==> src/rtl/msk_share_encoder.sv <==
// Purpose: split an unmasked word into a d-share Boolean sharing using fresh PRNG randomness.
// Latency: 1 cycle from accept to out_valid when the buffer is empty; 2-entry output FIFO.
// Backpressure: input and randomness are accepted together only while the buffer is not full.
module msk_share_encoder #(
  parameter int d     = 2,
  parameter int count = 8
) (
  input  logic                     clk,
  input  logic                     rst,
  input  logic                     flush,
  input  logic [count-1:0]         in_data,
  input  logic                     in_valid,
  output logic                     in_ready,
  input  logic [count*(d-1)-1:0]   rnd_data,
  input  logic                     rnd_valid,
  output logic                     rnd_ready,
  output logic [count*d-1:0]       out_data,
  output logic                     out_valid,
  input  logic                     out_ready
);

  localparam int W = count * d;

  generate
    if (d < 2) begin : g_bad_d
      $error("msk_share_encoder: d must be at least 2");
    end
  endgenerate

  logic [W-1:0] mem [2];
  logic         wptr;
  logic         rptr;
  logic [1:0]   cnt;
  logic         full;
  logic         push;
  logic         pop;
  logic [W-1:0] enc;

  assign full      = (cnt == 2'd2);
  assign out_valid = (cnt != 2'd0);
  // Empty entries are always zero, so the head slot reads 0 whenever the buffer is empty.
  assign out_data  = mem[rptr];

  // Word and randomness form a join: each side is ready only when the other is offered.
  assign in_ready  = !full && rnd_valid && !flush && !rst;
  assign rnd_ready = !full && in_valid  && !flush && !rst;
  assign push      = in_valid && rnd_valid && !full && !flush;
  assign pop       = out_valid && out_ready;

  // Encode each bit: shares 1..d-1 are the masks, share 0 absorbs the data and all masks.
  always_comb begin
    enc = '0;
    for (int i = 0; i < count; i++) begin
      enc[i*d] = in_data[i];
      for (int k = 0; k < d-1; k++) begin
        enc[i*d+k+1] = rnd_data[i*(d-1)+k];
        enc[i*d]     = enc[i*d] ^ rnd_data[i*(d-1)+k];
      end
    end
  end

  // FIFO state: storage, pointers and occupancy; popped slots are zeroized.
  always_ff @(posedge clk or posedge rst) begin
    if (rst) begin
      cnt    <= 2'd0;
      wptr   <= 1'b0;
      rptr   <= 1'b0;
      mem[0] <= '0;
      mem[1] <= '0;
    end else if (flush) begin
      cnt    <= 2'd0;
      wptr   <= 1'b0;
      rptr   <= 1'b0;
      mem[0] <= '0;
      mem[1] <= '0;
    end else begin
      if (pop) begin
        mem[rptr] <= '0;
        rptr      <= ~rptr;
      end
      // Placed after the zeroize so a same-edge refill of the popped slot wins.
      if (push) begin
        mem[wptr] <= enc;
        wptr      <= ~wptr;
      end
      case ({push, pop})
        2'b10:   cnt <= cnt + 2'd1;
        2'b01:   cnt <= cnt - 2'd1;
        default: cnt <= cnt;
      endcase
    end
  end

endmodule
==> config.mk <==
export PLATFORM = ihp-sg13g2
export DESIGN_NAME = msk_share_encoder
export DESIGN_NICKNAME = d
export VERILOG_FILES = /design/src/rtl/msk_share_encoder.sv
export SDC_FILE = /design/constraint.sdc
export NUM_CORES = 1
export LEC_CHECK = 0
export ABC_AREA = 1
export BUFFER_PORTS_ARGS = -buffer_cell sg13g2_buf_4
export CAP_MARGIN = 5
export CORE_MARGIN = 22
export CORE_UTILIZATION = 45
export CTS_CLUSTER_SIZE = 8
export DETAILED_ROUTE_END_ITERATION = 6
export PLACE_DENSITY = 0.67
export SYNTH_ARGS = -nofsm -noshare
export SYNTH_HDL_FRONTEND = slang
export SYNTH_SLANG_ARGS = --single-unit
==> constraint.sdc <==
create_clock -name clk -period 1.38 [get_ports clk]
set_input_delay 0.069 -clock clk [delete_from_list [all_inputs] [get_ports clk]]
set_output_delay 0.069 -clock clk [all_outputs]
set_load 0.1 [all_outputs]
==> ihp-sg13g2_excerpts/config.mk <==
# From ihp-sg13g2/config.mk (excerpt)
# A value set with ?= is a default, which the design's own settings replace.
export DONT_USE_CELLS += \
sg13g2_lgcp_1 \
sg13g2_sighold \
sg13g2_slgcp_1 \
sg13g2_dfrbp_2
export CORE_MARGIN ?= 17.5
export PLACE_DENSITY ?= 0.65
export MIN_ROUTING_LAYER    ?= Metal2
export MAX_ROUTING_LAYER    ?= Metal5
==> ihp-sg13g2_excerpts/tech.lef <==
# From ihp-sg13g2/lef/sg13g2_tech.lef (excerpt)
LAYER Metal2
  TYPE ROUTING ;
  DIRECTION VERTICAL ;
  PITCH 0.48 ;
  WIDTH 0.20 ;
END Metal2
LAYER Metal3
  TYPE ROUTING ;
  DIRECTION HORIZONTAL ;
  PITCH 0.42 ;
  WIDTH 0.20 ;
END Metal3
LAYER Metal4
  TYPE ROUTING ;
  DIRECTION VERTICAL ;
  PITCH 0.48 ;
  WIDTH 0.20 ;
END Metal4
LAYER Metal5
  TYPE ROUTING ;
  DIRECTION HORIZONTAL ;
  PITCH 0.42 ;
  WIDTH 0.20 ;
END Metal5
# From ihp-sg13g2/lef/sg13g2_stdcell.lef (excerpt)
SITE CoreSite
  CLASS CORE ;
  SIZE 0.48 BY 3.78 ;
END CoreSite
==> ihp-sg13g2_excerpts/setRC.tcl <==
# From ihp-sg13g2/setRC.tcl (excerpt)
# Resistance in kohm and capacitance in pF, per um of wire. Final timing uses extracted values instead.
set_layer_rc -layer Metal2 -resistance 2.53519E-03 -capacitance 1.69121E-04
set_layer_rc -layer Metal3 -resistance 1.54329E-03 -capacitance 1.82832E-04
set_layer_rc -layer Metal4 -resistance 6.31424E-04 -capacitance 1.66454E-04
set_layer_rc -layer Metal5 -resistance 6.84051E-04 -capacitance 8.57431E-05
set_wire_rc -signal -resistance 2.07259E-03 -capacitance 1.73072E-04
set_wire_rc -clock -resistance 2.48603E-03 -capacitance 1.44812E-04
==> ihp-sg13g2_excerpts/cells.lib <==
/* An excerpt, not the whole library; the values are those that the flow read. Cells: for some kinds
   of gate, the type with the most instances after synthesis (run 1). Some cells of the worst setup
   path after layout (run 1) are included. Delay tables are given for some arcs of that path, cut to
   the rows and columns near its slews and loads. Further tables are examples, with their first few
   index points only. Other cells, attributes and tables are omitted. */
/* ihp-sg13g2/lib/sg13g2_stdcell_typ_1p20V_25C.lib */
library (sg13g2_stdcell_typ_1p20V_25C) {
  delay_model : table_lookup;
  capacitive_load_unit (1,pf);
  leakage_power_unit : "1pW";
  time_unit : "1ns";
  voltage_unit : "1V";
  nom_temperature : 25;
  nom_voltage : 1.2;
  operating_conditions (sg13g2_stdcell_typ_1p20V_25C) {
    process : 1;
    temperature : 25;
    voltage : 1.2;
  }
  lu_table_template (TIMING_DELAY_7x7ds1) {
    variable_1 : input_net_transition;
    variable_2 : total_output_net_capacitance;
  }
  power_lut_template (passive_POWER_7x1ds1) {
    variable_1 : input_transition_time;
  }
  cell (sg13g2_a21oi_1) {
    area : 9.072;
    cell_leakage_power : 114.477;
    pin (Y) {
      direction : "output";
      function : "!((A1*A2)+B1)";
    }
    pin (A1) {
      direction : "input";
      capacitance : 0.00301392;
      rise_capacitance : 0.00298592;
      fall_capacitance : 0.00304192;
    }
    pin (A2) {
      direction : "input";
      capacitance : 0.00304949;
      rise_capacitance : 0.00309582;
      fall_capacitance : 0.00300316;
    }
    pin (B1) {
      direction : "input";
      capacitance : 0.00287829;
      rise_capacitance : 0.0029488;
      fall_capacitance : 0.00280779;
    }
  }
  cell (sg13g2_buf_1) {
    area : 7.2576;
    pin (X) {
      direction : "output";
      function : "A";
      timing () {
        related_pin : "A";
        timing_sense : positive_unate;
        timing_type : combinational;
        cell_fall (TIMING_DELAY_7x7ds1) {
          index_1 ("0.174, 0.3294");
          index_2 ("0.001, 0.0234, 0.039");
          values ( \
            "0.105421, 0.163464, 0.198522", \
            "0.132725, 0.194589, 0.229552" \
          );
        }
      }
    }
    pin (A) {
      direction : "input";
      capacitance : 0.00226339;
      rise_capacitance : 0.00229273;
      fall_capacitance : 0.00223405;
    }
  }
  cell (sg13g2_dfrbpq_1) {
    area : 48.9888;
    cell_leakage_power : 510.516;
    pin (Q) {
      direction : "output";
      function : "IQ";
      timing () {
        related_pin : "CLK";
        timing_sense : non_unate;
        timing_type : rising_edge;
        cell_rise (TIMING_DELAY_7x7ds1) {
          index_1 ("0.0186, 0.0966");
          index_2 ("0.001, 0.0234");
          values ( \
            "0.156312, 0.221556", \
            "0.193883, 0.259702" \
          );
        }
      }
    }
    pin (CLK) {
      direction : "input";
      capacitance : 0.00276968;
      rise_capacitance : 0.00296935;
      fall_capacitance : 0.00253673;
      internal_power () {
        rise_power (passive_POWER_7x1ds1) {
          index_1 ("0.0186, 0.0966, 0.174");
          values ( \
            "0.0110468, 0.0106605, 0.0106869" \
          );
        }
      }
    }
    pin (D) {
      direction : "input";
      capacitance : 0.00141962;
      rise_capacitance : 0.00140953;
      fall_capacitance : 0.00142972;
    }
    pin (RESET_B) {
      direction : "input";
      capacitance : 0.00508666;
      rise_capacitance : 0.00509659;
      fall_capacitance : 0.00507838;
    }
    ff (IQ,IQN) {
      clear : "RESET_B'";
      clocked_on : "CLK";
      next_state : "D";
    }
  }
  cell (sg13g2_inv_1) {
    area : 5.4432;
    pin (Y) {
      direction : "output";
      function : "!(A)";
      timing () {
        related_pin : "A";
        timing_sense : negative_unate;
        timing_type : combinational;
        cell_fall (TIMING_DELAY_7x7ds1) {
          index_1 ("0.0186, 0.0966");
          index_2 ("0.001, 0.0234");
          values ( \
            "0.0198838, 0.0721482", \
            "0.0396842, 0.11785" \
          );
        }
      }
    }
    pin (A) {
      direction : "input";
      capacitance : 0.00286745;
      rise_capacitance : 0.0029192;
      fall_capacitance : 0.00281571;
    }
  }
  cell (sg13g2_mux2_1) {
    area : 18.144;
    cell_leakage_power : 246.339;
    pin (X) {
      direction : "output";
      function : "(!S*A0)+(S*A1)";
    }
    pin (A0) {
      direction : "input";
      capacitance : 0.00278055;
      rise_capacitance : 0.00282301;
      fall_capacitance : 0.00273808;
    }
    pin (A1) {
      direction : "input";
      capacitance : 0.00288461;
      rise_capacitance : 0.0029269;
      fall_capacitance : 0.00284232;
    }
    pin (S) {
      direction : "input";
      capacitance : 0.00505031;
      rise_capacitance : 0.00509659;
      fall_capacitance : 0.00500403;
    }
  }
  cell (sg13g2_nand2_1) {
    area : 7.2576;
    cell_leakage_power : 81.2456;
    pin (Y) {
      direction : "output";
      function : "!(A*B)";
      timing () {
        related_pin : "A";
        timing_sense : negative_unate;
        timing_type : combinational;
        cell_fall (TIMING_DELAY_7x7ds1) {
          index_1 ("0.0186, 0.0966, 0.174");
          index_2 ("0.001, 0.0234, 0.039, 0.0648");
          values ( \
            "0.0301493, 0.124142, 0.187883, 0.29313", \
            "0.0529312, 0.165599, 0.230177, 0.335584", \
            "0.0657727, 0.201198, 0.27019, 0.377409" \
          );
        }
      }
    }
    pin (A) {
      direction : "input";
      capacitance : 0.00288593;
      rise_capacitance : 0.00292764;
      fall_capacitance : 0.00284422;
    }
    pin (B) {
      direction : "input";
      capacitance : 0.00297812;
      rise_capacitance : 0.00309603;
      fall_capacitance : 0.0028602;
    }
  }
  cell (sg13g2_nor3_2) {
    area : 16.3296;
    cell_leakage_power : 185.71;
    pin (Y) {
      direction : "output";
      function : "!(A+B+C)";
      timing () {
        related_pin : "C";
        timing_sense : negative_unate;
        timing_type : combinational;
        cell_fall (TIMING_DELAY_7x7ds1) {
          index_1 ("0.0186, 0.0966, 0.174");
          index_2 ("0.001, 0.0468, 0.078");
          values ( \
            "0.0219158, 0.0750388, 0.109612", \
            "0.0433905, 0.121461, 0.158881", \
            "0.0543906, 0.156197, 0.200116" \
          );
        }
      }
    }
    pin (A) {
      direction : "input";
      capacitance : 0.00575969;
      rise_capacitance : 0.00569391;
      fall_capacitance : 0.00582547;
    }
    pin (B) {
      direction : "input";
      capacitance : 0.0057518;
      rise_capacitance : 0.00575015;
      fall_capacitance : 0.00575344;
    }
    pin (C) {
      direction : "input";
      capacitance : 0.00557185;
      rise_capacitance : 0.00574315;
      fall_capacitance : 0.00540054;
    }
  }
}
== The excerpt's cells in the synthesized netlist (run 1) ==
{| class="wikitable"
|+ Cells by type
! cell type !! number !! area (µm²)
|-
| dfrbpq_1 || 36 || 1763.6
|-
| a21oi_1 || 34 || 308.4
|-
| nor3_2 || 20 || 326.6
|-
| mux2_1 || 16 || 290.3
|-
| nand2_1 || 15 || 108.9
|-
| inv_1 || 8 || 43.5
|-
| buf_1 || 7 || 50.8
|-
| types not in the excerpt (12) || 72 || 823.7
|-
| total || 208 || 3715.9
|}

== Slew, load and delay along the final worst setup path (run 1) ==
With extracted wires. A load is pins plus wire; the timer also models wire resistance, so a delay can differ from the table's value at that load.

* Path kind: reg2reg
* Launch clock arrival: 0.2230 ns

{| class="wikitable"
|+ Arc by arc
! cell type !! timing arc !! edge in and out !! input wire delay (ns) !! input slew (ns) !! load (pF) !! cell delay (ns) !! arrival at the output (ns)
|-
| dfrbpq_1 || CLK -> Q || rise -> rise || 0.0000 || 0.0390 || 0.0195 || 0.2200 || 0.4430
|-
| inv_1 || A -> Y || rise -> fall || 0.0002 || 0.0866 || 0.0093 || 0.0648 || 0.5080
|-
| nand2_2 || A -> Y || fall -> rise || 0.0000 || 0.0462 || 0.0099 || 0.0416 || 0.5496
|-
| nand2_1 || A -> Y || rise -> fall || 0.0001 || 0.0360 || 0.0109 || 0.0785 || 0.6282
|-
| inv_1 || A -> Y || fall -> rise || 0.0001 || 0.0734 || 0.0120 || 0.0735 || 0.7017
|-
| nand2_1 || A -> Y || rise -> fall || 0.0001 || 0.0641 || 0.0392 || 0.2127 || 0.9145
|-
| buf_1 || A -> X || fall -> fall || 0.0004 || 0.2271 || 0.0276 || 0.1834 || 1.0983
|-
| a21oi_1 || A1 -> Y || fall -> rise || 0.0003 || 0.0934 || 0.0075 || 0.1116 || 1.2102
|-
| nor3_2 || C -> Y || rise -> fall || 0.0001 || 0.0950 || 0.0026 || 0.0456 || 1.2559
|}

* Data arrival time: 1.2559 ns
* Data required time: 1.4830 ns
* Setup slack: 0.2271 ns

==> flow_metrics.tcl, run 1 <==
set metrics [dict create \
    status "finished, final reports clean" \
    row_count 23 \
    period_needed_ns 1.15 \
    initial_core_util_pct 47.1 \
    ys_seq_elements 36 \
    yosys.area.top_type "dfrbpq_1" \
    vdd_drop_max_mv 4.53 \
    worstRegToRegCells 8 \
    syn_avg_cell_area_sq_um 17.9 \
    fmax_mhz 867 \
    area_growth_pct 21.3 \
    p_seq_share_pct 54.7 \
    synth_commonest_cells "dfrbpq_1, a21oi_1, nor3_2, mux2_1, nor2b_2" \
    syn_nets 230 \
    cp-endpoint "mem[27]" \
    tightest_slew_ns 0.241 \
    numCtsBuffers 9 \
    synth_area_leaders "dfrbpq_1, nor3_2, a21oi_1" \
    postRouteAntennaNets 0 \
    grt_pass1_vias 1768 \
    postCtsSetupRepairBufs 0 \
    ys_dominant_reg_cell "dfrbpq_1" \
    crit_family "simple AND/OR/NAND/NOR gates" \
    rsz0062_at_grt "no" \
    yosysTopAreaCellShare_pct 47.5 \
    p_leak_nw 238 \
    cp.depth 8 \
    cpPeakStageDelay_ns 0.22 \
    cp_slowest_cell "dfrbpq_1" \
    cp_data_arrival_time_ns 1.26 \
    power_frac_clock_pct 17.3 \
    cp_data_required_time_ns 1.48 \
    power_w 0.00288 \
    cap_violations 0 \
    drcViolationCount 0 \
    port_buffers 40 \
    path_max_fanout 7 \
    criticalPathCategory "reg2reg" \
    synthesis.area_sq_um 3720 \
    maxSlewViolCount 0 \
    grt_overflow 0 \
    hold_violations 0 \
    cts_tree "done" \
    setup.worst_path.end_class "flop" \
    p_comb_share_pct 28.0 \
    power.density_nw_per_um2 639 \
    grt_pass1_wl_um 11100 \
    htreeDepth 3 \
    insertion_delay_ns 0.23 \
    wire_per_inst_um 25.5 \
    cts.repair.resized 0 \
    first_pass_iters 4 \
    hold_buffers 0 \
    synth_cell_types 19 \
    die_w_um 135 \
    internal-power_w 0.00208 \
    clk_path_buf_depth 2 \
    synth_most_common_cell "dfrbpq_1" \
    fp.dieArea_sq_um 18200 \
    diodes 0 \
    p_sw_w 0.000796 \
    dp_hpwl_um 5430 \
    hold_path.class "in2reg" \
    die_h_um 135 \
    design.core.area_sq_um 7890 \
    nNetsFinal 297 \
    syn_inst 208 \
    period_share_pct 83.5 \
    r2r_slack_ns 0.23 \
    gp_congestion 0.497 \
    root_buffer "buf_4" \
    vias 1615 \
    ioPinCount 41 \
    grt_max_degree 9 \
    slew_headroom_pct 90.4 \
    cts.clk_slew.worst_paths_ns 0.05 \
    reg2reg_from "cnt[0]" \
    finalSetupViolCount 0 \
    crit_chain "inv_1 -> nand2_2 -> nand2_1 -> inv_1 -> nand2_1 -> buf_1 -> a21oi_1 -> nor3_2" \
    placed_area_sq_um 4330 \
    via_per_inst 5.83 \
    tns_ns 0 \
    drive_gt1_share_pct 36.5 \
    startpoint "cnt[0]" \
    num_tap_cells 0 \
    grtUsageTotal_pct 5.60 \
    ys.warnings.count 1 \
    p_sw_share_pct 27.7 \
    cts_sinks 36 \
    dr.first_iter.drc_count 48 \
    path_buf_inv 3 \
    drv_fanout 0 \
    hold_ws_ns 0.0374 \
    wl_um 7050 \
    startpoint_type "flop" \
    final_area_sq_um 4510 \
    r2r_end "mem[27]" \
    ys_seq_area_share_pct 47.5 \
    skew_ns 0.00708 \
    antenna_found_initial 0 \
]
## worst min-delay path by stage
stage / from / to / slack, ns / cells after the start
after global placement: rnd_data[7] / mem[15] / 0.27 / 3
final: rnd_data[0] / mem[17] / 0.04 / 3
after global routing: rnd_data[7] / mem[15] / 0.03 / 3
after floorplan: rnd_data[6] / mem[13] / 0.19 / 2
after CTS: rnd_data[0] / mem[17] / 0.03 / 3
after detailed placement: rnd_data[7] / mem[15] / 0.27 / 3
## routing by layer
| layer | GRT usage [%] | wire [um] |
|---|---|---|
| Metal2 | 14.6 | 3890 |
| Metal5 | 0 | 0 |
| Metal3 | 8.56 | 3070 |
| Metal4 | 0 | 93 |
## registers in the layout, summed over array words and instances, names as in the netlist
register	flops
mem	32
cnt	2
rptr	1
wptr	1
## power by group through the flow
| stage | Clock [W] | Sequential [W] | Combinational [W] |
|---|---|---|---|
| after floorplan | 0 | 0.00158 | 0.000609 |
| final | 0.000498 | 0.00158 | 0.000805 |
| after CTS | 0.000508 | 0.00158 | 0.000809 |
| after detailed placement | 0 | 0.00159 | 0.000805 |
| after global placement | 0 | 0.00159 | 0.000803 |
| after global routing | 0.000545 | 0.00158 | 0.000859 |
## per-stage QoR
step / utilization, % / cells / setup slack [ns]
finish: 57.1 / 277 / 0.227
global route: 57.1 / 277 / 0.108
CTS: 56.9 / 275 / 0.102
detailed placement: 54.9 / 262 / 0.118
global placement: 54.9 / 262 / 0.171
floorplan: - / 208 / 0.123
## layout by cell type (no fill, tap or decap)
cell / synthesis / final
nor2b_2: 16 / 16
nand2_2: 0 / 1
buf_4: 0 / 50
xor2_1: 1 / 1
dfrbpq_1: 36 / 36
inv_1: 8 / 12
xnor2_1: 8 / 8
buf_2: 0 / 5
nor2_2: 6 / 7
a21oi_1: 34 / 34
nand2b_1: 1 / 1
nor3_2: 20 / 20
inv_4: 2 / 2
o21ai_1: 1 / 1
nand3_1: 4 / 4
nor3_1: 12 / 12
nor2_1: 15 / 14
buf_1: 7 / 22
mux2_1: 16 / 16
nand2_1: 15 / 14
and3_1: 1 / 1
## worst reg2reg max path, stage delays in order (launching register included)
cell      delay, ns
dfrbpq_1       0.22
inv_1          0.06
nand2_2        0.04
nand2_1        0.08
inv_1          0.07
nand2_1        0.21
buf_1          0.18
a21oi_1        0.11
nor3_2         0.05
## cell type report
| type | instances | area [sq um] |
|---|---|---|
| flip-flops and latches | 36 | 1760 |
| clock buffers | 9 | 131 |
| inverters | 10 | 65.3 |
| repair buffers | 68 | 800 |
| clock inverters | 4 | 21.8 |
| fillers | 446 | 3380 |
| multi-input cells | 150 | 1730 |
## cells by family after synthesis
kind of cell | count (synthesis) | share of synthesized area (%)
XOR/XNOR | 9 | 3.52
flip-flops | 36 | 47.5
multiplexers | 16 | 7.81
AND/OR/NAND/NOR | 90 | 26.4
buffers and inverters | 22 | 6.30
AO/OA/AOI/OAI | 35 | 8.54
Power figures use the tool's default switching activity.
==> run 2: changes to the inputs <==
PLACE_DENSITY = 0.7   (was 0.67)
clock period = 1 ns   (was 1.38 ns; I/O delays follow)
==> run 2 against run 1 <==
The run now ends with setup timing unresolved. Total power up 51%. Maximum frequency rose by 15%. Die area unchanged. Sequential power is 39% higher. Register-to-register slack lost 0.23 ns. Critical path depth up 1. Global-route usage is 0.30 points higher. Critical path type unchanged. Largest cell class is now multi-input gates. Largest power group unchanged. Highest routed layer unchanged.
==> flow_metrics.tcl, run 2 (same netlist as run 1, synthesis figures left out) <==
set metrics [dict create \
    drv_fanout 0 \
    skew_ns 0.00672 \
    slew_headroom_pct 90.5 \
    reg_top3 "mem: 32 flops, cnt: 2 flops" \
    wl_um 7560 \
    wl_metal2_um 4290 \
    dp_hpwl_um 5440 \
    grt_overflow 0 \
    antenna_found_initial 0 \
    status "finished with violations" \
    setup.worst_path.end_class "flop" \
    vias 1695 \
    maxSlewViolCount 0 \
    ioPinCount 41 \
    postRouteAntennaNets 0 \
    wire_per_inst_um 24.7 \
    layout_setup_ws_ns -0.00556 \
    p_leak_nw 208 \
    wl_metal3_um 3140 \
    numCtsBuffers 9 \
    grt_max_degree 9 \
    detailroute.wirelength.metal4_um 130 \
    crit_chain "buf_1 -> inv_1 -> nand2_2 -> nand2_2 -> inv_2 -> nand2_2 -> buf_8 -> a21oi_1 -> nor3_2" \
    hold_path.class "in2reg" \
    design.core.area_sq_um 7890 \
    largest_reg_flops 32 \
    cp_data_required_time_ns 1.11 \
    cts_sinks 36 \
    via_per_inst 5.54 \
    cp_data_arrival_time_ns 1.11 \
    initial_core_util_pct 47.1 \
    hold_violations 0 \
    cp_slowest_cell "dfrbpq_2" \
    cap_violations 0 \
    root_buffer "buf_4" \
    worst_path_most_repeated_cell "nand2_2" \
    placed_area_sq_um 4710 \
    finalSetupViolCount 3 \
    dr.first_iter.drc_count 81 \
    area_growth_pct 42.4 \
    criticalPathCategory "reg2reg" \
    fmax_mhz 994 \
    first_pass_iters 4 \
    htreeDepth 3 \
    cpPeakStageDelay_ns 0.19 \
    drcViolationCount 0 \
    gp_congestion 0.511 \
    drive_gt1_share_pct 55.2 \
    path_max_fanout 7 \
    power.density_nw_per_um2 822 \
    period_needed_ns 1.01 \
    startpoint_type "flop" \
    period_share_pct 101 \
    grt_pass1_vias 1820 \
    cts.clk_slew.worst_paths_ns 0.05 \
    fp.dieArea_sq_um 18200 \
    tightest_slew_ns 0.238 \
    insertion_delay_ns 0.23 \
    layout_common_cells "buf_4, dfrbpq_1, buf_1" \
    port_buffers 40 \
    clk_path_buf_depth 2 \
    vdd_drop_max_mv 7.24 \
    cts_tree "done" \
    final_common_cell "buf_4" \
    utilization_pct 67.1 \
    violations "setup timing" \
    die_w_um 135 \
    row_count 23 \
    diodes 0 \
    nNetsFinal 323 \
    top_register "mem" \
    final_area_sq_um 5290 \
    die_h_um 135 \
    grtUsageTotal_pct 5.90 \
    num_tap_cells 0 \
    grt_pass1_wl_um 11600 \
    rsz0062_at_grt "yes" \
]
run 2: cell count changes in the layout (fill, tap and decap cells not counted), moves of 9 or more:
cell	before	now
buf_1	22	31
a21oi_1	34	13
a21oi_2	0	21
buf_8	0	14
mux2_2	0	10
mux2_1	16	6
run 2: critical path: cells and delay by family, from the launching register on:
kind | cells | cell delay (ns)
buf+inv | 4 | 0.33
simple gates | 4 | 0.28
flops | 1 | 0.19
compound gates | 1 | 0.09
run 2: routing by layer:
layer	vias to the layer above	share of wire [%]	GRT usage (%)
Metal1	928	-	-
Metal3	19	42	8.86
Metal4	0	1.7	0
Metal2	748	57	15.6
Metal5	-	0	0
run 2: cell type report:
| cell class | instances | area (sq um) |
|---|---|---|
| timing repair buffer | 94 | 1340 |
| inverter | 10 | 74.4 |
| sequential | 36 | 1770 |
| clock buffer | 12 | 152 |
| fill | 378 | 2600 |
| clock inverter | 4 | 21.8 |
| multi-input combinational | 150 | 1930 |
run 2: worst paths after layout:
kind	startpoint	to	slack, ns	cells past startpoint
min reg2reg	mem[7]	mem[7]	0.32	2
max reg2reg	cnt[1]	mem[6]	-0.006	9
max in group asynchronous	rst	mem[7]	0.60	4
min	rnd_data[6]	mem[13]	0.02	3
min in group asynchronous	rst	rptr	0.09	2
max	cnt[1]	mem[6]	-0.006	9
run 2: power breakdown:
group | switching (W) | total, W | internal [W]
clock network | 0.000360 | 0.000736 | 0.000375
registers | 0.0000641 | 0.00219 | 0.00212
logic | 0.000797 | 0.00143 | 0.000630
total | 0.00122 | 0.00435 | 0.00313
run 2: repair_timing:
item,CTS,global route
hold endpoints to repair,0,6
hold buffers,0,5
pin swaps,3,6
endpoints found under the setup margin,41,45
gates resized for setup,11,26
setup buffers,0,12
run 2: through the flow:
step	total power (W)	hold slack (ns)	worst slack (ns)	cells	setup TNS, ns
after floorplan	0.00311	0.167	-0.0773	208	-1.34
after global placement	0.00345	0.248	0.0178	273	0
after detailed placement	0.00346	0.245	-0.0282	273	-0.402
after CTS	0.00425	0.00108	-0.0117	289	-0.0329
after global routing	0.00452	0.00683	-0.0887	306	-1.73
final	0.00435	0.0156	-0.00556	306	-0.00916
